### src/rtl/exhaust_status_display.sv
`default_nettype none
// ============================================================================
// Module   : exhaust_status_display
// Purpose  : Display-side consumer of the exhaust controller status. Drives a
//            4-digit multiplexed seven-segment display and four mode LEDs.
//            The countdown is converted to BCD by a free-running sequential
//            double-dabble converter; countdowns of 10 s or less blink.
// Ports    : clk              - system clock
//            rst              - asynchronous active-high reset
//            mode[1:0]        - controller mode (idle/level1/level2/level3)
//            countdown[7:0]   - countdown in seconds, unsigned
//            countdown_active - countdown value is meaningful
//            busy             - fan running (shown as dp of leftmost digit)
//            an[3:0]          - one-hot digit enables, an[3] = leftmost
//            seg[7:0]         - segments {dp,g,f,e,d,c,b,a}, active-high
//            led[3:0]         - one-hot mode LEDs
// Revision : 1.0 - initial release
// ============================================================================
module exhaust_status_display #(
  parameter int SCAN_DIV  = 50000,
  parameter int BLINK_DIV = 25000000
) (
  input  logic       clk,
  input  logic       rst,
  input  logic [1:0] mode,
  input  logic [7:0] countdown,
  input  logic       countdown_active,
  input  logic       busy,
  output logic [3:0] an,
  output logic [7:0] seg,
  output logic [3:0] led
);

  localparam int c_SCAN_W  = (SCAN_DIV  > 1) ? $clog2(SCAN_DIV)  : 1;
  localparam int c_BLINK_W = (BLINK_DIV > 1) ? $clog2(BLINK_DIV) : 1;

  localparam logic [c_SCAN_W-1:0]  c_SCAN_LAST  = c_SCAN_W'(SCAN_DIV - 1);
  localparam logic [c_BLINK_W-1:0] c_BLINK_LAST = c_BLINK_W'(BLINK_DIV - 1);

  localparam logic [6:0] c_GLYPH_R     = 7'h50;
  localparam logic [6:0] c_GLYPH_BLANK = 7'h00;

  typedef enum logic [1:0] {
    ST_LOAD   = 2'd0,
    ST_SHIFT  = 2'd1,
    ST_COMMIT = 2'd2
  } state_t;

  // Digit value to segment pattern (without dp).
  function automatic logic [6:0] glyph(input logic [3:0] v);
    logic [6:0] g;
    case (v)
      4'd0:    g = 7'h3F;
      4'd1:    g = 7'h06;
      4'd2:    g = 7'h5B;
      4'd3:    g = 7'h4F;
      4'd4:    g = 7'h66;
      4'd5:    g = 7'h6D;
      4'd6:    g = 7'h7D;
      4'd7:    g = 7'h07;
      4'd8:    g = 7'h7F;
      4'd9:    g = 7'h6F;
      default: g = c_GLYPH_BLANK;
    endcase
    return g;
  endfunction

  // --------------------------------------------------------------------------
  // BCD converter
  // --------------------------------------------------------------------------
  state_t      r_state;
  logic [2:0]  r_shift_cnt;
  logic [7:0]  r_bin;       // shifting copy of the sample
  logic [7:0]  r_cap;       // untouched copy of the sample, for disp_val
  logic [11:0] r_bcd;       // scratch
  logic [3:0]  r_hund;
  logic [3:0]  r_tens;
  logic [3:0]  r_ones;
  logic [7:0]  r_disp_val;
  logic [11:0] w_adj;

  // Add-3 correction applied to each nibble before the shift.
  always_comb begin
    w_adj = r_bcd;
    if (r_bcd[3:0]  >= 4'd5) w_adj[3:0]  = r_bcd[3:0]  + 4'd3;
    if (r_bcd[7:4]  >= 4'd5) w_adj[7:4]  = r_bcd[7:4]  + 4'd3;
    if (r_bcd[11:8] >= 4'd5) w_adj[11:8] = r_bcd[11:8] + 4'd3;
  end

  always_ff @(posedge clk or posedge rst) begin
    if (rst) begin
      r_state     <= ST_LOAD;
      r_shift_cnt <= 3'd0;
      r_bin       <= 8'd0;
      r_cap       <= 8'd0;
      r_bcd       <= 12'd0;
      r_hund      <= 4'd0;
      r_tens      <= 4'd0;
      r_ones      <= 4'd0;
      r_disp_val  <= 8'd0;
    end else begin
      case (r_state)
        ST_LOAD: begin
          r_bin       <= countdown;
          r_cap       <= countdown;
          r_bcd       <= 12'd0;
          r_shift_cnt <= 3'd0;
          r_state     <= ST_SHIFT;
        end
        ST_SHIFT: begin
          {r_bcd, r_bin} <= {w_adj, r_bin} << 1;
          r_shift_cnt    <= r_shift_cnt + 3'd1;
          if (r_shift_cnt == 3'd7) r_state <= ST_COMMIT;
        end
        ST_COMMIT: begin
          // Digits and disp_val are taken together so they always agree.
          r_hund     <= r_bcd[11:8];
          r_tens     <= r_bcd[7:4];
          r_ones     <= r_bcd[3:0];
          r_disp_val <= r_cap;
          r_state    <= ST_LOAD;
        end
        default: r_state <= ST_LOAD;
      endcase
    end
  end

  // --------------------------------------------------------------------------
  // Scan and blink timebases (free-running)
  // --------------------------------------------------------------------------
  logic [c_SCAN_W-1:0]  r_scan_cnt;
  logic [c_BLINK_W-1:0] r_blink_cnt;
  logic [1:0]           r_digit;
  logic                 r_blink_on;

  always_ff @(posedge clk or posedge rst) begin
    if (rst) begin
      r_scan_cnt  <= '0;
      r_digit     <= 2'd0;
      r_blink_cnt <= '0;
      r_blink_on  <= 1'b1;
    end else begin
      if (r_scan_cnt == c_SCAN_LAST) begin
        r_scan_cnt <= '0;
        r_digit    <= r_digit + 2'd1;
      end else begin
        r_scan_cnt <= r_scan_cnt + c_SCAN_W'(1);
      end
      if (r_blink_cnt == c_BLINK_LAST) begin
        r_blink_cnt <= '0;
        r_blink_on  <= ~r_blink_on;
      end else begin
        r_blink_cnt <= r_blink_cnt + c_BLINK_W'(1);
      end
    end
  end

  // --------------------------------------------------------------------------
  // Glyph selection
  // --------------------------------------------------------------------------
  logic       w_blank_cd;
  logic [7:0] w_seg_next;
  logic [3:0] w_an_next;
  logic [3:0] w_led_next;

  assign w_blank_cd = countdown_active & (r_disp_val <= 8'd10) & ~r_blink_on;

  always_comb begin
    w_seg_next = 8'h00;
    w_an_next  = 4'b0001 << r_digit;
    w_led_next = 4'b0001 << mode;
    case (r_digit)
      2'd0: begin
        if (countdown_active && !w_blank_cd)
          w_seg_next = {1'b0, glyph(r_ones)};
      end
      2'd1: begin
        // Leading-zero suppression: tens hidden only if hundreds is also 0.
        if (countdown_active && !w_blank_cd &&
            !(r_hund == 4'd0 && r_tens == 4'd0))
          w_seg_next = {1'b0, glyph(r_tens)};
      end
      2'd2: begin
        if (countdown_active && !w_blank_cd && r_hund != 4'd0)
          w_seg_next = {1'b0, glyph(r_hund)};
      end
      default: begin
        // Idle with an active countdown means return-to-idle: show 'r'.
        if (mode == 2'b00 && countdown_active)
          w_seg_next = {busy, c_GLYPH_R};
        else
          w_seg_next = {busy, glyph({2'b00, mode})};
      end
    endcase
  end

  logic [3:0] r_an;
  logic [7:0] r_seg;
  logic [3:0] r_led;

  always_ff @(posedge clk or posedge rst) begin
    if (rst) begin
      r_an  <= 4'b0000;
      r_seg <= 8'h00;
      r_led <= 4'b0000;
    end else begin
      r_an  <= w_an_next;
      r_seg <= w_seg_next;
      r_led <= w_led_next;
    end
  end

  assign an  = r_an;
  assign seg = r_seg;
  assign led = r_led;

endmodule
`default_nettype wire

### config.mk
export PLATFORM = asap7
export DESIGN_NAME = exhaust_status_display
export DESIGN_NICKNAME = d
export VERILOG_FILES = /design/src/rtl/exhaust_status_display.sv
export SDC_FILE = /design/constraint.sdc
export NUM_CORES = 1
export LEC_CHECK = 0
export BUFFER_PORTS_ARGS = -buffer_cell BUFx4_ASAP7_75t_R
export CORE_ASPECT_RATIO = 0.7
export CORE_MARGIN = 1.5
export CORE_UTILIZATION = 35
export CORNER = TC
export CTS_CLUSTER_DIAMETER = 5
export DETAILED_ROUTE_END_ITERATION = 10
export GPL_ROUTABILITY_DRIVEN = 0
export PLACE_DENSITY = 0.61
export SLEW_MARGIN = 10
export SYNTH_ARGS = -nofsm -noshare
export SYNTH_HDL_FRONTEND = slang
export SYNTH_SLANG_ARGS = --single-unit
### constraint.sdc
# times in ps, capacitances in fF
create_clock -name clk -period 1120 [get_ports clk]
set_input_delay 56 -clock clk [delete_from_list [all_inputs] [get_ports clk]]
set_output_delay 56 -clock clk [all_outputs]
set_load 3 [all_outputs]
### asap7_excerpts/config.mk
# Some lines of asap7/config.mk
# The design's config.mk overrides what is set with ?=.
export DONT_USE_CELLS          = *x1p*_ASAP7* *xp*_ASAP7*
export DONT_USE_CELLS          += SDF* ICG*
export IO_PLACER_H             ?= M4
export IO_PLACER_V             ?= M5
export MIN_ROUTING_LAYER       ?= M2
export MIN_CLK_ROUTING_LAYER   ?= M4
export MAX_ROUTING_LAYER       ?= M7
### asap7_excerpts/tech.lef
# Some lines of asap7/lef/asap7_tech_1x_201209.lef
LAYER M2
  TYPE ROUTING ;
  DIRECTION HORIZONTAL ;
  WIDTH 0.018 ;
  PITCH 0.045 0.036 ;
END M2
LAYER M3
  TYPE ROUTING ;
  DIRECTION VERTICAL ;
  PITCH 0.036 ;
  WIDTH 0.018 ;
END M3
LAYER M4
  TYPE ROUTING ;
  DIRECTION HORIZONTAL ;
  PITCH 0.048 ;
  WIDTH 0.024 ;
END M4
LAYER M5
  TYPE ROUTING ;
  DIRECTION VERTICAL ;
  PITCH 0.048 ;
  WIDTH 0.024 ;
END M5
LAYER M6
  TYPE ROUTING ;
  DIRECTION HORIZONTAL ;
  PITCH 0.064 ;
  WIDTH 0.032 ;
END M6
LAYER M7
  TYPE ROUTING ;
  DIRECTION VERTICAL ;
  PITCH 0.064 ;
  WIDTH 0.032 ;
  TYPE ROUTING ;
  DIRECTION VERTICAL ;
END M7
# Some lines of asap7/lef/asap7sc7p5t_28_R_1x_220121a.lef
SITE asap7sc7p5t
  CLASS CORE ;
  SIZE 0.054 BY 0.270 ;
END asap7sc7p5t
### asap7_excerpts/setRC.tcl
# Some lines of asap7/setRC.tcl
# Resistance in kohm and capacitance in fF, per um of wire. Final timing uses extracted values instead.
set_layer_rc -layer M2 -resistance 4.62311E-02 -capacitance 1.84542E-01
set_layer_rc -layer M3 -resistance 3.63251E-02 -capacitance 1.53955E-01
set_layer_rc -layer M4 -resistance 2.03083E-02 -capacitance 1.89434E-01
set_layer_rc -layer M5 -resistance 1.93005E-02 -capacitance 1.71593E-01
set_layer_rc -layer M6 -resistance 1.18619E-02 -capacitance 1.76146E-01
set_layer_rc -layer M7 -resistance 1.25311E-02 -capacitance 1.47030E-01
set_wire_rc -signal -resistance 3.23151E-02 -capacitance 1.73323E-01
set_wire_rc -clock -resistance 5.13971E-02 -capacitance 1.44549E-01
### asap7_excerpts/cells.lib
/* Parts of the Liberty data used for synthesis and timing (excerpt, values as in the source). It
   holds, for a selection of cell families, the type with the most instances after synthesis of run
   1. Some cells of the worst setup path after layout of run 1 are included. Delay tables are given
   for some arcs of that path. Further tables are examples, with their first few index points only.
   All files have the units and conditions of the first. Everything else is left out. */
/* asap7/lib/NLDM/asap7sc7p5t_INVBUF_RVT_TT_nldm_220122.lib.gz */
library (asap7sc7p5t_INVBUF_RVT_TT_nldm_211120) {
  delay_model : table_lookup;
  capacitive_load_unit (1,ff);
  leakage_power_unit : "1pW";
  time_unit : "1ps";
  voltage_unit : "1V";
  input_threshold_pct_fall : 50;
  input_threshold_pct_rise : 50;
  nom_temperature : 25;
  nom_voltage : 0.7;
  output_threshold_pct_fall : 50;
  output_threshold_pct_rise : 50;
  slew_lower_threshold_pct_fall : 10;
  slew_lower_threshold_pct_rise : 10;
  slew_upper_threshold_pct_fall : 90;
  slew_upper_threshold_pct_rise : 90;
  operating_conditions (PVT_0P7V_25C) {
    process : 1;
    temperature : 25;
    voltage : 0.7;
  }
  cell (INVx1_ASAP7_75t_R) {
    area : 0.04374;
    leakage_power () {
      value : 51.1588;
    }
    pin (Y) {
      direction : output;
      function : "!A";
    }
    pin (A) {
      direction : input;
      capacitance : 0.619928;
    }
  }
}
/* asap7/lib/NLDM/asap7sc7p5t_OA_RVT_TT_nldm_211120.lib.gz */
library (asap7sc7p5t_OA_RVT_TT_nldm_211120) {
  cell (OA21x2_ASAP7_75t_R) {
    area : 0.10206;
    leakage_power () {
      value : 177.822;
    }
    pin (Y) {
      direction : output;
      function : "(A1 * B) + (A2 * B)";
    }
    pin (A1) {
      direction : input;
      capacitance : 0.554684;
    }
    pin (A2) {
      direction : input;
      capacitance : 0.584891;
    }
    pin (B) {
      direction : input;
      capacitance : 0.572654;
    }
  }
}
/* asap7/lib/NLDM/asap7sc7p5t_SEQ_RVT_TT_nldm_220123.lib */
library (asap7sc7p5t_SEQ_RVT_TT_nldm_220123) {
  lu_table_template (delay_template_7x7) {
    variable_1 : input_net_transition;
    variable_2 : total_output_net_capacitance;
  }
  power_lut_template (passive_power_template_7x1) {
    variable_1 : input_transition_time;
  }
  cell (DFFASRHQNx1_ASAP7_75t_R) {
    area : 0.37908;
    leakage_power () {
      value : 288.555;
    }
    pin (QN) {
      direction : output;
      function : "IQN";
      timing () {
        related_pin : "CLK";
        timing_sense : non_unate;
        timing_type : rising_edge;
        cell_rise (delay_template_7x7) {
          index_1 ("5, 10, 20, 40, 80, 160, 320");
          index_2 ("0.72, 1.44, 2.88, 5.76, 11.52, 23.04, 46.08");
          values ( \
            "51.286, 56.4726, 65.0016, 79.1087, 103.387, 149.391, 240.437", \
            "53.0107, 58.1956, 66.7304, 80.8384, 105.117, 151.12, 242.151", \
            "56.3661, 61.5683, 70.0939, 84.197, 108.496, 154.343, 245.679", \
            "61.9452, 67.1315, 75.668, 89.7751, 114.05, 160.054, 251.087", \
            "69.8395, 75.034, 83.5705, 97.6775, 121.97, 167.944, 259.157", \
            "80.5917, 85.7686, 94.3048, 108.414, 132.658, 178.637, 269.669", \
            "94.6007, 99.7828, 108.309, 122.414, 146.703, 192.672, 283.54" \
          );
        }
      }
    }
    pin (CLK) {
      direction : input;
      capacitance : 0.462899;
      internal_power () {
        when : "(!D * !RESETN * !SETN * !QN)";
        rise_power (passive_power_template_7x1) {
          index_1 ("5, 10");
          values ( \
            "0.267014, 0.264108" \
          );
        }
      }
    }
    pin (D) {
      direction : input;
      capacitance : 0.561679;
    }
    pin (RESETN) {
      direction : input;
      capacitance : 0.73979;
    }
    pin (SETN) {
      direction : input;
      capacitance : 1.07945;
    }
    ff (IQN,IQNN) {
      clear : "!SETN";
      clocked_on : "CLK";
      next_state : "!D";
      preset : "!RESETN";
    }
  }
}
/* asap7/lib/NLDM/asap7sc7p5t_SIMPLE_RVT_TT_nldm_211120.lib.gz */
library (asap7sc7p5t_SIMPLE_RVT_TT_nldm_211120) {
  lu_table_template (delay_template_7x7_x1) {
    variable_1 : input_net_transition;
    variable_2 : total_output_net_capacitance;
  }
  power_lut_template (power_template_7x7_x1) {
    variable_1 : input_transition_time;
    variable_2 : total_output_net_capacitance;
  }
  cell (NAND2x1_ASAP7_75t_R) {
    area : 0.08748;
    leakage_power () {
      value : 91.2355;
    }
    pin (Y) {
      direction : output;
      function : "(!A) + (!B)";
      timing () {
        related_pin : "A";
        timing_sense : negative_unate;
        timing_type : combinational;
        cell_rise (delay_template_7x7_x1) {
          index_1 ("5, 10, 20, 40, 80, 160, 320");
          index_2 ("0.72, 1.44, 2.88, 5.76, 11.52, 23.04, 46.08");
          values ( \
            "10.3771, 13.3413, 19.1228, 30.5845, 53.379, 98.8811, 189.833", \
            "12.0925, 15.154, 20.9162, 32.3863, 55.2153, 100.62, 191.583", \
            "15.7507, 18.7545, 24.5881, 36.0576, 58.8838, 104.254, 195.214", \
            "21.3315, 25.3203, 32.1452, 43.7216, 66.2966, 111.945, 202.613", \
            "29.1912, 34.8475, 43.9521, 58.3469, 81.6269, 126.7, 217.199", \
            "40.4332, 48.1528, 60.5689, 80.4883, 110.823, 157.212, 247.532", \
            "57.4361, 67.6185, 84.5849, 111.54, 153.242, 214.379, 309.309" \
          );
        }
      }
      internal_power () {
        related_pin : "B";
        rise_power (power_template_7x7_x1) {
          index_1 ("5, 10, 20");
          index_2 ("0.72, 1.44, 2.88");
          values ( \
            "0.193895, 0.201608, 0.207855", \
            "0.186267, 0.19231, 0.1993", \
            "0.178721, 0.183319, 0.190284" \
          );
        }
      }
    }
    pin (A) {
      direction : input;
      capacitance : 0.990183;
    }
    pin (B) {
      direction : input;
      capacitance : 0.990331;
    }
  }
}
== Word level (Yosys, flattened, before mapping) ==
Memory sizes are Yosys's and may differ from the RTL's.
Index checks and enable logic that the tools add are counted.

* Shift-type cells: 2
* $add $sub $neg: 7
* Order comparisons: 4
* Equal/unequal tests: 11
* Reductions and logical operators: 14
* Bitwise logic cells: 3
* Muxes and demuxes: 16

{| class="wikitable"
|+ Operators with widths
! cell !! count
|-
| 7-bit 2-to-1 mux || 4
|-
| 7-bit case mux with 4 select lines || 1
|-
| 25-bit by 1-bit adder with 25-bit output, second input constant || 1
|-
| 25-bit == test, second input constant || 1
|-
| 25-bit 2-to-1 mux || 1
|-
| 12-bit case mux with 2 select lines || 1
|-
| 8-bit case mux with 3 select lines || 1
|-
| 16-bit by 1-bit adder with 16-bit output, second input constant || 1
|-
| 16-bit == test, second input constant || 1
|-
| 16-bit 2-to-1 mux || 1
|-
| 8-bit case mux with 2 select lines || 1
|-
| 4-bit by 3-bit >= comparator with 1-bit output, second input constant || 3
|-
| 4-bit by 2-bit adder with 4-bit output, second input constant || 2
|-
| 2-bit == test, second input constant || 4
|-
| 8-bit by 4-bit <= comparator with 1-bit output, second input constant || 1
|-
| 4-bit zero test || 2
|-
| 4-bit 2-to-1 mux || 2
|-
| 1-bit by 2-bit << shifter with 4-bit output, first input constant || 2
|-
| 2-bit by 1-bit == test with 1-bit output, second input constant || 3
|-
| 2-bit zero test || 3
|-
| 3-bit case mux with 2 select lines || 1
|-
| 1-bit logical AND || 5
|-
| 2-bit case mux with 2 select lines || 1
|-
| 4-bit nonzero test || 1
|-
| other kinds (11) || 13
|}

* Register bits: 113
* Memories kept: 3
* Output and inout port bits: 16
* Logic and storage cells: 76
* Input bits: 14
* Memory bits (read-only): 336

{| class="wikitable"
|+ Memory list
! memory !! words !! bits a word !! rd ports !! clocked after Yosys merged registers in !! wr ports !! RTL line !! RTL
|-
| (no name shown) || 16 || 7 || 1 || 0 || 0 || 52 || <nowiki>case (v)</nowiki>
|-
| (no name shown) || 16 || 7 || 1 || 0 || 0 || 52 ||
|-
| (no name shown) || 16 || 7 || 1 || 0 || 0 || 52 ||
|}

== Longest topological paths before layout ==
Gate-level depths: netlist of run 1.

* Depth after elaboration: 8
* Gate-level depth with buffers: 7
* Gate-level depth less buffers: 5

== Least setup slack after synthesis of run 1 ==
Ideal clock, no wire load.

* Path type: reg2reg
* From: reg r_blink_cnt[0]
* To: reg r_blink_cnt[23]
* Arrival time: 286.9 ps
* Cell stages (with the launch flop): 8
* Path slack: 806.9 ps
* Data required time: 1093.8 ps
* Cell sequence: DFFASRHQNx1 > OR5x1 > BUFx3 > OR4x1 > BUFx6f > OR4x1 > OR2x2 > XOR2x1

* Longest elaborated chain between the ends: 2
* Elaborated cells between the ends (all ways): 3
* Those cells by class: 1 x add/sub; 1 x eq/ne; 1 x mux

{| class="wikitable"
|+ Ends and longest elaborated chain
! what !! RTL line !! RTL
|-
| from (decl) || 132 || <nowiki>logic [c_BLINK_W-1:0] r_blink_cnt;</nowiki>
|-
| from (signal assigned) || 153 || <nowiki>r_blink_cnt <= r_blink_cnt + c_BLINK_W'(1);</nowiki>
|-
| 25-bit by 1-bit adder with 25-bit output / 25-bit == test (equally long branches) || 153, 149 ||
|-
| 25-bit 2-to-1 mux * || 149 || <nowiki>if (r_blink_cnt == c_BLINK_LAST) begin</nowiki>
|}

Every way passes the cells marked *; elsewhere a longest branch is shown, timed or not.
A chain may end at the register's enable or synchronous reset.

== Final worst setup path of run 1 ==
* From: reg r_state[1]
* To: reg r_tens[3]

* Longest elaborated chain between the ends: 1

{| class="wikitable"
|+ Ends and longest elaborated chain
! what !! RTL line !! RTL
|-
| from (decl) || 71 || <nowiki>state_t r_state;</nowiki>
|-
| from (signal assigned) || 92 || <nowiki>r_state <= ST_LOAD;</nowiki>
|-
| from (signal assigned) || 108 || <nowiki>r_state <= ST_SHIFT;</nowiki>
|-
| from (signal assigned) || 113 || <nowiki>if (r_shift_cnt == 3'd7) r_state <= ST_COMMIT;</nowiki>
|-
| 2-bit == test || 102 || <nowiki>case (r_state)</nowiki>
|-
| to (signal assigned) || 118 || <nowiki>r_tens <= r_bcd[7:4];</nowiki>
|-
| to (decl) || 77 || <nowiki>logic [3:0] r_tens;</nowiki>
|}

No other way between the ends.

== Use of the excerpt's cells after synthesis of run 1 ==
{| class="wikitable"
|+ Cells by type
! cell !! count !! area (um^2)
|-
| DFFASRHQNx1 || 113 || 42.836
|-
| INVx1 || 61 || 2.668
|-
| NAND2x1 || 49 || 4.287
|-
| OA21x2 || 39 || 3.980
|-
| types not in the excerpt (28) || 296 || 30.618
|-
| all cells || 558 || 84.389
|}

== Slew, load and delay along the final worst setup path of run 1 ==
Extracted parasitics: loads include the wires, and delays are computed at the effective capacitance, not at the whole load.

* Path type: reg2reg
* Clock arrival at the launching flip-flop: 82.6 ps

{| class="wikitable"
|+ Arcs
! cell !! pins !! edge in and out !! input wire delay (ps) !! input transition (ps) !! fanout !! load (fF) !! cell delay (ps) !! output arrival (ps)
|-
| DFFASRHQNx1 || CLK -> QN || rise -> rise || 0.0 || 13.8 || 30 || 23.97 || 153.7 || 236.3
|-
| INVx1 || A -> Y || rise -> fall || 2.7 || 229.7 || 27 || 20.10 || 138.7 || 377.7
|-
| NAND2x1 || A -> Y || fall -> rise || 8.2 || 197.8 || 14 || 14.29 || 132.3 || 518.2
|-
| OA21x2 || A2 -> Y || rise -> rise || 0.7 || 168.3 || 1 || 0.68 || 45.5 || 564.4
|}

* Arrival time: 564.5 ps
* Data required time: 1183.0 ps
* Path slack: 618.5 ps

==> metrics.md, run 1 <==
| Metric | Value |
|---|---|
| Pint | `192.3 uW` |
| Setup-failing EPs final | `0` |
| Rel. slew slack | `25.06%` |
| Fin Setup TNS | `0 ps` |
| Combinational group share of total power | `17.6%` |
| Synth Flop Type | `DFFASRHQNx1` |
| IR drop worst, VDD | `0.001066 V` |
| Crit path DAT | `564 ps` |
| Num CTS Buffers | `17` |
| Max Root-Sink Buffers | `2` |
| P_sw | `85.35 uW` |
| M2 wire length | `640 um` |
| Syn Std Cell Area | `84.39 um2` |
| Crit-path cells | `INVx1 > NAND2x1 > OA21x2` |
| Worst Clk Skew | `5.499 ps` |
| Fraction of the mapped netlist area in compound gates | `18.40%` |
| Vias in the first global route | `4913` |
| Pwr Density | `2816 nW/um2` |
| Status | `complete, no violations` |
| Area Overhead vs Synth | `16.90%` |
| Footprint of the multi-input gates | `36.79 um2` |
| Slew Limit Fails | `0` |
| CP Class | `register to register` |
| Setup Buffers After CTS | `0` |
| # rows | `47` |
| Fraction of registers with async set/reset | `100.0%` |
| Unrepaired setup endpoints after global routing | `no` |
| Clock power frac | `46.7%` |
| CP top delay family | `flip-flops` |
| Die Y | `15.99 um` |
| Yosys Warn Count | `1` |
| Ant diodes | `0` |
| Max Clk Rate | `1.994 GHz` |
| #FFs+latches synth | `113` |
| Final Hold Viols | `0` |
| Non-Filler Instances | `809` |
| Adder-Cell Fraction of Synth Area | `0%` |
| IO Count | `30` |
| Drt pass-1 iters | `3` |
| Worst-Skew Late Latency | `84 ps` |
| Drt via density | `6.808` |
| Hold Path Class | `input pin to register` |
| Dpl cells | `767` |
| Leak pwr | `70.48 nW` |
| Largest net degree at the start of global routing | `76` |
| GR Overflow Total | `0` |
| Drt total wl | `1443 um` |
| Largest family of logic cells by synthesized area | `simple AND/OR/NAND/NOR gates` |
| Worst path bufs/invs | `1` |
| Global-route wire length before repair | `2369 um` |
| Final worst path period need | `501.5 ps` |
| Sequential share of power | `35.7%` |
| HPWL Detailed | `1028 um` |
| Cell at the root of the clock tree | `BUFx4` |
| GRT Resource Usage Total | `5.199%` |
| CP endpoint kind | `register` |
| Crit path max-delay cell type | `DFFASRHQNx1` |
| Worst reg2reg setup slack | `619 ps` |
| Fin crit share | `44.77%` |
| Worst slew pin tran | `239.8 ps` |
| DR WL/cell | `1.784 um` |
| M3 routed WL | `659 um` |
| Share of cells above drive strength 1 | `26.29%` |
| DR DRC count | `0` |
| Buffers on Ports | `29` |
| Max FO, Critical Path | `30` |
| Max incr delay on CP | `154 ps` |
| Initial core utilization | `35.90%` |
| CP required | `1183 ps` |
| Sequential cell area | `42.84 um2` |
| Fill cells | `1119` |
| CTS tree | `done` |
| Core Region | `235.0 um2` |
| Clock sinks | `113` |
| # nets final | `716` |
| Via count | `5508` |
| Distinct cells, synth | `32` |
| Mapped Avg Cell Area | `0.1512 um2` |
| Die Area | `344.8 um2` |
| Seq/Total Area, Yosys | `50.76%` |
| Total of max-cap violations | `0` |
| Gate Count Post-Synth | `558` |
| WL M4 | `129 um` |
| H-tree levels | `4` |
| Sw Share | `30.73%` |
| Drt initial violations | `131` |
| Die extent in x | `21.56 um` |
| Clk slew on worst S/H paths | `14 ps` |
| Post-synthesis xor/xnor area fraction | `5.149%` |
| Startpoint types | `register` |
| Final ANT Viol Nets | `0` |
| Fin Hold WS | `5.847 ps` |
| Simple-Gate Fraction of Synth Area | `20.04%` |
## layer usage
metal	GRT usage (%)	vias up	part of all wire, %
M1	-	2095	-
M2	13.30	3146	44
M3	9.203	249	46
M4	2.022	18	8.9
M5	1.125	0	0.97
M6	0	0	0
M7	0	-	0
## cell type report
type,count,area share [%]
clock buffers,24,4.301
clock inverters,8,0.6355
inverters,61,2.734
multi-input cells,356,37.29
flip-flops and latches,113,43.42
well taps,94,2.779
tie cells,113,5.010
repair buffers,40,3.828
## logic make-up (layout without fill, tap and decap cells)
| family | after synthesis | count (layout) |
|---|---|---|
| xor+xnor | 27 | 27 |
| simple gates | 185 | 185 |
| flops | 113 | 113 |
| buf+inv | 88 | 133 |
| other cells | 1 | 113 |
| compound gates | 144 | 144 |
## state kept, by name, summed over array words and instances (netlist names)
| name | flops |
|---|---|
| r_blink_cnt | 25 |
| r_scan_cnt | 16 |
| r_bcd | 12 |
| r_bin | 8 |
| r_cap | 8 |
| r_disp_val | 8 |
| seg | 8 |
| an | 4 |
| led | 4 |
| r_hund | 4 |
| r_ones | 4 |
| r_tens | 4 |
| r_shift_cnt | 3 |
| r_digit | 2 |
| r_state | 2 |
| r_blink_on | 1 |
## Yosys cell counts (15+ instances only)
cell type    count  share of area, %
DFFASRHQNx1    113                51
OA211x2         15               2.1
OA21x2          39               4.7
AND2x2          25               2.6
BUFx2           25               2.2
XOR2x2          18               3.4
OR3x1           27               2.8
OAI21x1         17               2.3
AO21x1          35               3.6
INVx1           61               3.2
NAND2x1         49               5.1
AND3x1          32               3.3
## cells in the final DEF (no fill, tap or decap), types with 3 or more instances in the layout
| master | count |
|---|---|
| DFFASRHQNx1 | 113 |
| TIEHIx1 | 113 |
| INVx1 | 60 |
| NAND2x1 | 49 |
| OA21x2 | 39 |
| AO21x1 | 35 |
| AND3x1 | 32 |
| BUFx4 | 30 |
| OR3x1 | 27 |
| AND2x2 | 25 |
| XOR2x2 | 18 |
| BUFx10 | 18 |
| OAI21x1 | 17 |
| OA211x2 | 15 |
| BUFx2 | 14 |
| OR4x1 | 13 |
| AOI21x1 | 13 |
| NOR2x1 | 12 |
| AO32x1 | 10 |
| XNOR2x2 | 8 |
| OR2x2 | 8 |
| OR5x1 | 7 |
| INVx3 | 7 |
| OAI22x1 | 6 |
| AND4x1 | 6 |
| AO22x1 | 5 |
| AND5x1 | 3 |
| AO221x1 | 3 |
## per-stage QoR
stage,utilization [%],cell area (um2),power [mW],setup WS [ps]
final,41.97,98.65,0.2778,618.5
after global routing,41.97,98.65,0.2879,593.7
after CTS,41.75,98.14,0.2795,622.1
after detailed placement,39.59,93.05,0.1491,627.1
after global placement,39.59,93.05,0.1484,631.9
after floorplan,-,89.29,0.1412,633.5
## timing repair
action,CTS,global route
gates resized for setup,0,0
hold buffers,3,7
hold endpoints to repair,2,10
## power by group through the flow
stage	clock network [mW]	registers (mW)	logic, mW
floorplan	0	0.0951	0.0461
CTS	0.132	0.0991	0.0486
detailed placement	0	0.101	0.0483
finish	0.130	0.0991	0.0490
global placement	0	0.101	0.0479
global route	0.136	0.0998	0.0521
## worst paths after layout
path | startpoint | to | cells after the start
max | r_state[1]$_DFFE_PP0P_ | r_tens[3]$_DFFE_PP0P_ | 3
min | mode[0] | led[3]$_DFF_PP0_ | 2
max reg2reg | r_state[1]$_DFFE_PP0P_ | r_tens[3]$_DFFE_PP0P_ | 3
min reg2reg | r_bin[7]$_DFFE_PP0P_ | r_bcd[0]$_DFFE_PP0P_ | 1
max in group asynchronous | rst | r_blink_on$_DFFE_PP1P_ | 4
min in group asynchronous | rst | r_blink_cnt[14]$_DFF_PP0_ | 3
No activity file was read; power rests on OpenSTA's default activity.
==> run 2, diff against run 1 <==
ABC_AREA = 1   (was not set)
clock period = 485 ps   (was 1120 ps; I/O delays follow)
==> run 2 against run 1 <==
Compared with the run above: the run now ends with negative hold slack unresolved; hold slack lost 16 ps; sequential power grew to 2.6 times the previous value; maximum frequency grew 59%; critical path depth grew 4; combinational power grew to 3.6 times the previous value; clock skew shrank 0.57 ps; routed wire length is 0.42% higher; largest power group unchanged.
==> metrics.md, run 2 <==
| Metric | Value |
|---|---|
| Status | `finished with violations` |
| Failing checks | `negative hold slack` |
| Gate Count Post-Synth | `621 (+11%)` |
| Final Hold Viols | `2 (+2)` |
| Largest family of logic cells by synthesized area | `simple AND/OR/NAND/NOR gates` |
| DR WL/cell | `1.601 um (-10%)` |
| Total of max-cap violations | `0 (unchanged)` |
| Drt pass-1 iters | `4 (+1)` |
| Synth area leader | `DFFASRHQNx1` |
| Post-synthesis xor/xnor area fraction | `4.900% (-0.25 points)` |
| Synth top area cells | `DFFASRHQNx1 48%, NOR2x1 6.8%, INVx1 5.5%` |
| Initial core utilization | `35.39% (-0.51 points)` |
| Via count | `5545 (+0.67%)` |
| Num CTS Buffers | `17 (unchanged)` |
| CP required | `564 ps (-619 ps)` |
| Pwr Density | `7173 nW/um2 (+150%)` |
| Ant diodes | `0 (unchanged)` |
| IO Count | `30 (unchanged)` |
| Final setup margin | `170.1 ps (-448.5 ps)` |
| Die Area | `361.4 um2 (+4.8%)` |
| Rel. slew slack | `14.37% (-11 points)` |
| Startpoint types | `register` |
| Hold Path Class | `input pin to async pin` |
| WL M4 | `110 um (-15%)` |
| M3 routed WL | `577 um (-12%)` |
| Drt via density | `6.127 (-10%)` |
| Clk slew on worst S/H paths | `15 ps (about the same)` |
| Vias in the first global route | `4793 (-2.4%)` |
| Final worst path period need | `314.9 ps (-186.5 ps)` |
| Share of cells above drive strength 1 | `22.30% (-4.0 points)` |
| Combinational group share of total power | `23.3% (+5.7 points)` |
| Adder-Cell Fraction of Synth Area | `0% (unchanged)` |
| Clock sinks | `113 (unchanged)` |
| Setup Buffers After CTS | `0 (unchanged)` |
| Sw Share | `32.34% (+1.6 points)` |
| Global-route wire length before repair | `2375 um (+0.25%)` |
| Crit path DAT | `394 ps (-171 ps)` |
| CP Class | `register to register` |
| Regs by FF count | `r_blink_cnt x25, r_scan_cnt x16, r_bcd x12` |
| Syn Std Cell Area | `89.26 um2 (+5.8%)` |
| Cell at the root of the clock tree | `BUFx4` |
| Synth top area share | `47.99% (-2.8 points)` |
| Die Y | `16.36 um (+2.3%)` |
| Fin Hold WS | `-10.16 ps (-16.00 ps)` |
| Largest net degree at the start of global routing | `74 (-2.6%)` |
| Fin crit share | `64.94% (+20 points)` |
| Mapped Avg Cell Area | `0.1437 um2 (-5.0%)` |
| Max FO, Critical Path | `19 (-37%)` |
| GRT Resource Usage Total | `5.125% (-0.074 points)` |
| Largest register FFs | `25 (unchanged)` |
| Worst Clk Skew | `4.931 ps (-0.5673 ps)` |
| Worst slew pin tran | `274.0 ps (+34.23 ps)` |
| Core Region | `252.2 um2 (+7.3%)` |
| Slew Limit Fails | `0 (unchanged)` |
| Drt total wl | `1449 um (+0.42%)` |
| Most frequent cell after synthesis | `DFFASRHQNx1` |
| Biggest register | `r_blink_cnt` |
| Unrepaired setup endpoints after global routing | `no` |
| # nets final | `808 (+13%)` |
| Simple-Gate Fraction of Synth Area | `22.49% (+2.5 points)` |
| Area Overhead vs Synth | `19.22%` |
| Fin Setup TNS | `0 ps (unchanged)` |
| GR Overflow Total | `0 (unchanged)` |
| Buffers on Ports | `29 (unchanged)` |
| Synth Flop Type | `DFFASRHQNx1` |
| CP endpoint kind | `register` |
| Distinct cells, synth | `36 (+13%)` |
| Setup-failing EPs final | `0 (unchanged)` |
| Top cells by count, synth | `113 x DFFASRHQNx1, 112 x INVx1, 69 x NOR2x1` |
| Post-Place Setup Slack | `170.3 ps (-456.8 ps)` |
| P_sw | `246.9 uW (+190%)` |
| Leak pwr | `75.66 nW (+7.3%)` |
| CTS tree | `done` |
| Max Clk Rate | `3.175 GHz (+59%)` |
| Commonest cells after routing, fill and taps aside | `113 x DFFASRHQNx1, 113 x TIEHIx1, 111 x INVx1` |
| HPWL Detailed | `1068 um (+3.9%)` |
| Drt initial violations | `137 (+4.6%)` |
| Die extent in x | `22.09 um (+2.4%)` |
| Fraction of the mapped netlist area in compound gates | `17.46% (-0.94 points)` |
| Clock power frac | `43.2% (-3.5 points)` |
| DR DRC count | `0 (unchanged)` |
| # rows | `49 (+4.3%)` |
| Seq/Total Area, Yosys | `47.99% (-2.8 points)` |
| Max Root-Sink Buffers | `2 (unchanged)` |
| H-tree levels | `4 (unchanged)` |
| Pint | `516.4 uW (+170%)` |
| Final ANT Viol Nets | `0 (unchanged)` |
| #FFs+latches synth | `113 (unchanged)` |
| Worst-Skew Late Latency | `84 ps (about the same)` |
| Sequential share of power | `33.6% (-2.1 points)` |
| Fin util | `42.20% (+0.23 points)` |
| IR drop worst, VDD | `0.002247 V (+110%)` |
| Fraction of registers with async set/reset | `100.0% (unchanged)` |
| M2 wire length | `740 um (+16%)` |
| Yosys Warn Count | `1 (unchanged)` |
run 2: cell types whose count changed after synthesis, sizes merged, moves of 13 or more:
cell   delta
OR3      -22
OAI21    +13
OA21     -22
INV      +55
OA211    -15
NOR2     +63
AO21     +17
run 2: kinds of logic after synthesis:
group                  after synthesis
AND/OR/NAND/NOR                    204
AO/OA/AOI/OAI                      144
buffers and inverters              132
flip-flops                         113
XOR/XNOR                            27
other                                1
run 2: area by class of cell:
cell class,count,area [um2]
flip-flops and latches,113,42.84
well taps,98,2.858
inverters,116,5.161
fillers,1241,145.8
clock buffers,27,4.986
tie cells,113,4.943
multi-input cells,375,40.04
clock inverters,5,0.4228
repair buffers,58,5.176
run 2: per-stage QoR:
stage               power [mW]  instances  instance area, um2
floorplan               0.4057        733               94.16
global placement        0.4353        847               99.11
detailed placement      0.4353        847               99.11
CTS                     0.7693        902               106.2
global route            0.7932        905               106.4
finish                  0.7634        905               106.4
run 2: power groups by stage:
stage	Combinational (mW)	Clock [mW]	Sequential [mW]
after global placement	0.175	0	0.261
after detailed placement	0.174	0	0.261
after CTS	0.178	0.335	0.257
after global routing	0.189	0.345	0.259
final	0.178	0.329	0.256
after floorplan	0.156	0	0.250
run 2: per-layer routing:
metal  part of all wire, %  track usage, %
M5                     1.4           1.300
M7                       0               0
M2                      51           14.53
M3                      40           7.712
M4                     7.6           1.974
M6                       0               0
run 2: repair_timing:
item	in CTS	in global routing
endpoints found under the hold margin	31	4
endpoints found under the setup margin	0	0
hold buffers	23	3
resized for setup	0	0
run 2: path summary, 6_finish.rpt:
kind	endpoint	from	slack (ps)	depth (start not counted)
max	r_shift_cnt[2]$_DFFE_PP0P_	r_state[1]$_DFFE_PP0P_	170	7
min	r_blink_cnt[19]$_DFF_PP0_	rst	-10	3
max reg2reg	r_shift_cnt[2]$_DFFE_PP0P_	r_state[1]$_DFFE_PP0P_	170	7
min reg2reg	r_bcd[0]$_DFFE_PP0P_	r_bin[7]$_DFFE_PP0P_	55	1
max in group asynchronous	an[1]$_DFF_PP0_	rst	322	4
min in group clk	r_cap[6]$_DFFE_PP0P_	countdown[6]	6	4
run 2: worst max-delay path, cell delays in order, from the launching register on:
cell	delay [ps]
DFFASRHQNx1	55
BUFx3	37
INVx2	39
NOR2x1	64
INVx2	45
NOR2x1	24
AO21x1	25
AND2x2	19
==> run 3, diff against run 2 <==
PLACE_DENSITY = 0.62   (was 0.61)
clock period = 280 ps   (was 485 ps; I/O delays follow)
==> run 3 against run 2 <==
Compared with the run above: the flow now finishes without violations; critical path depth unchanged; worst setup slack got worse by 160 ps; core utilization increased by 0.83 points; via count increased by 2.0%; register-to-register slack lost 160 ps; critical endpoint is now r_blink_cnt[20]$_DFF_PP0_.
==> metrics.md, run 3 (synthesis results as in run 2) <==
| Metric | Value |
|---|---|
| Status | `complete, no violations` |
| Startpoint types | `register` |
| CP Class | `register to register` |
| Ant diodes | `0 (unchanged)` |
| Max FO, Critical Path | `6 (-13)` |
| Initial core utilization | `35.39% (unchanged)` |
| H-tree levels | `4 (unchanged)` |
| Fin util | `43.03% (+0.83 points)` |
| Largest net degree at the start of global routing | `47 (-36%)` |
| Die extent in x | `22.09 um (unchanged)` |
| Slew Limit Fails | `0 (unchanged)` |
| DR DRC count | `0 (unchanged)` |
| Sequential share of power | `33.4% (-0.2 points)` |
| Biggest register | `r_blink_cnt` |
| M2 Resource Use GR | `14.65% (+0.12 points)` |
| Global-route wire length before repair | `2433 um (+2.4%)` |
| RR Startpoint | `r_blink_cnt[0]$_DFF_PP0_` |
| Worst slew pin tran | `141.4 ps (-132.6 ps)` |
| Num CTS Buffers | `17 (unchanged)` |
| Hold Path Class | `input pin to register` |
| Cell at the root of the clock tree | `BUFx4` |
| Drt total wl | `1471 um (+1.5%)` |
| Pwr Density | `11990 nW/um2 (+67%)` |
| Clock power frac | `41.7% (-1.5 points)` |
| Max Clk Rate | `3.725 GHz (+17%)` |
| Worst-Skew Late Latency | `84 ps (about the same)` |
| IO Count | `30 (unchanged)` |
| Leak pwr | `79.35 nW (+4.9%)` |
| P_sw | `444.8 uW (+80%)` |
| Die Area | `361.4 um2 (unchanged)` |
| Drt pass-1 iters | `3 (-1)` |
| Sw Share | `34.18% (+1.8 points)` |
| GRT Resource Usage Total | `5.226% (+0.10 points)` |
| Drt initial violations | `124 (-9.5%)` |
| Unrepaired setup endpoints after global routing | `no` |
| Final ANT Viol Nets | `0 (unchanged)` |
| Cell Area, Placed | `100.4 um2 (+1.3%)` |
| Buffers on Ports | `29 (unchanged)` |
| Final Hold Viols | `0 (-2)` |
| Pint | `856.5 uW (+66%)` |
| Final worst path period need | `268.5 ps (-46.48 ps)` |
| GR Layer Usage M4 | `1.813% (-0.16 points)` |
| # nets final | `836 (+3.5%)` |
| CP required | `344 ps (-220 ps)` |
| Area Overhead vs Synth | `21.58%` |
| Post-cts sizing count | `0 (unchanged)` |
| Share of cells above drive strength 1 | `24.91% (+2.6 points)` |
| # rows | `49 (unchanged)` |
| DR WL/cell | `1.577 um (-1.5%)` |
| Core Region | `252.2 um2 (unchanged)` |
| HP Start | `countdown[2]` |
| IR drop worst, VDD | `0.003787 V (+69%)` |
| Worst Clk Skew | `4.855 ps (-0.07596 ps)` |
| Via count | `5657 (+2.0%)` |
| Total of max-cap violations | `0 (unchanged)` |
| Total Power | `1.301 mW (+70%)` |
| Most Used Layer, Global Route | `M2` |
| Final Instance Area | `108.5 um2 (+2.0%)` |
| Regs by FF count | `r_blink_cnt x25, r_scan_cnt x16, r_bcd x12` |
| Max Root-Sink Buffers | `2 (unchanged)` |
| Crit path DAT | `332 ps (-62 ps)` |
| Die Y | `16.36 um (unchanged)` |
| Drt via density | `6.063 (-1.0%)` |
| Fin crit share | `95.88% (+31 points)` |
| HPWL Detailed | `1074 um (+0.51%)` |
| Combinational group share of total power | `24.9% (+1.6 points)` |
| GR Layer Usage M3 | `8.139% (+0.43 points)` |
| Crit path max-delay cell type | `DFFASRHQNx1` |
| Largest register FFs | `25 (unchanged)` |
| Rel. slew slack | `55.81% (+41 points)` |
| Max incr delay on CP | `70 ps (+6 ps)` |
| CP endpoint kind | `register` |
| CTS tree | `done` |
| GR Overflow Total | `0 (unchanged)` |
| Setup-failing EPs final | `0 (unchanged)` |
| Vias in the first global route | `4927 (+2.8%)` |
| Crit-path cells | `NOR2x2 > NAND2x2 > NOR2x2 > NAND3x2 > NOR2x1 > XOR2x2 > NOR2x1` |
| Fin Hold WS | `6.127 ps (+16.28 ps)` |
| Fin Setup TNS | `0 ps (unchanged)` |
| Clock sinks | `113 (unchanged)` |
| Clk slew on worst S/H paths | `15 ps (about the same)` |
| CP Launch Point | `r_blink_cnt[0]$_DFF_PP0_` |
| Commonest cells after routing, fill and taps aside | `113 x DFFASRHQNx1, 113 x TIEHIx1, 111 x INVx1` |
[run 3: changes by cell type in the layout (fill, tap and decap cells not counted), moves of 2 or more]
cell    previous run  this run
BUFx2             29        38
INVx4              2         4
BUFx3              2        17
BUFx6f             1         3
BUFx10            22        18
INVx6              0         2
[run 3: power groups by stage]
stage	logic [mW]	clock network, mW	registers, mW
2_1_floorplan	0.270	0	0.432
3_3_place_gp	0.316	0	0.442
3_5_place_dp	0.318	0	0.442
4_1_cts	0.326	0.550	0.435
5_1_grt	0.345	0.567	0.438
6_report	0.324	0.543	0.435
[run 3: cell type report]
type                    instances  area [um2]
fillers                      1260       143.7
flip-flops and latches        113       42.84
multi-input cells             375       40.04
repair buffers                 86       7.582
inverters                     116       5.161
tie cells                     113       4.943
clock buffers                  22       4.199
well taps                      98       2.858
clock inverters                10      0.9040
[run 3: what timing repair did]
action | in CTS | in global routing
hold endpoints to repair | 60 | 0
setup endpoints to repair | 0 | 3
hold buffers | 37 | 0
setup buffers | 0 | 4
[run 3: path summary, 6_finish.rpt]
kind,cells past startpoint,slack (ps),to
setup / recovery,7,12,r_blink_cnt[20]$_DFF_PP0_
hold / removal,5,6,r_cap[2]$_DFFE_PP0P_
setup reg to reg,7,12,r_blink_cnt[20]$_DFF_PP0_
hold reg to reg,1,56,r_bcd[0]$_DFFE_PP0P_
max in group asynchronous,7,173,r_hund[1]$_DFFE_PP0P_
min in group asynchronous,6,9,r_blink_on$_DFFE_PP1P_
[run 3: worst max-delay path: cells and delay by family, from the launching register on]
| family | cells | cell delay, ps |
|---|---|---|
| xor gates and xnor gates | 1 | 31 |
| DFF | 1 | 70 |
| and+or+nand+nor | 6 | 143 |
[run 3: metrics by stage]
stage,std cells,worst slack (ps)
floorplan,733,26.16
global placement,860,12.44
detailed placement,860,9.350
CTS,929,4.601
global route,933,0.7729
finish,933,11.54
[run 3: routing by layer]
layer  up-vias  wire (um)
M1        2262          -
M2        3172        750
M3         200        601
M4          23         98
M5           0         20
M6           0          0
M7           -          0
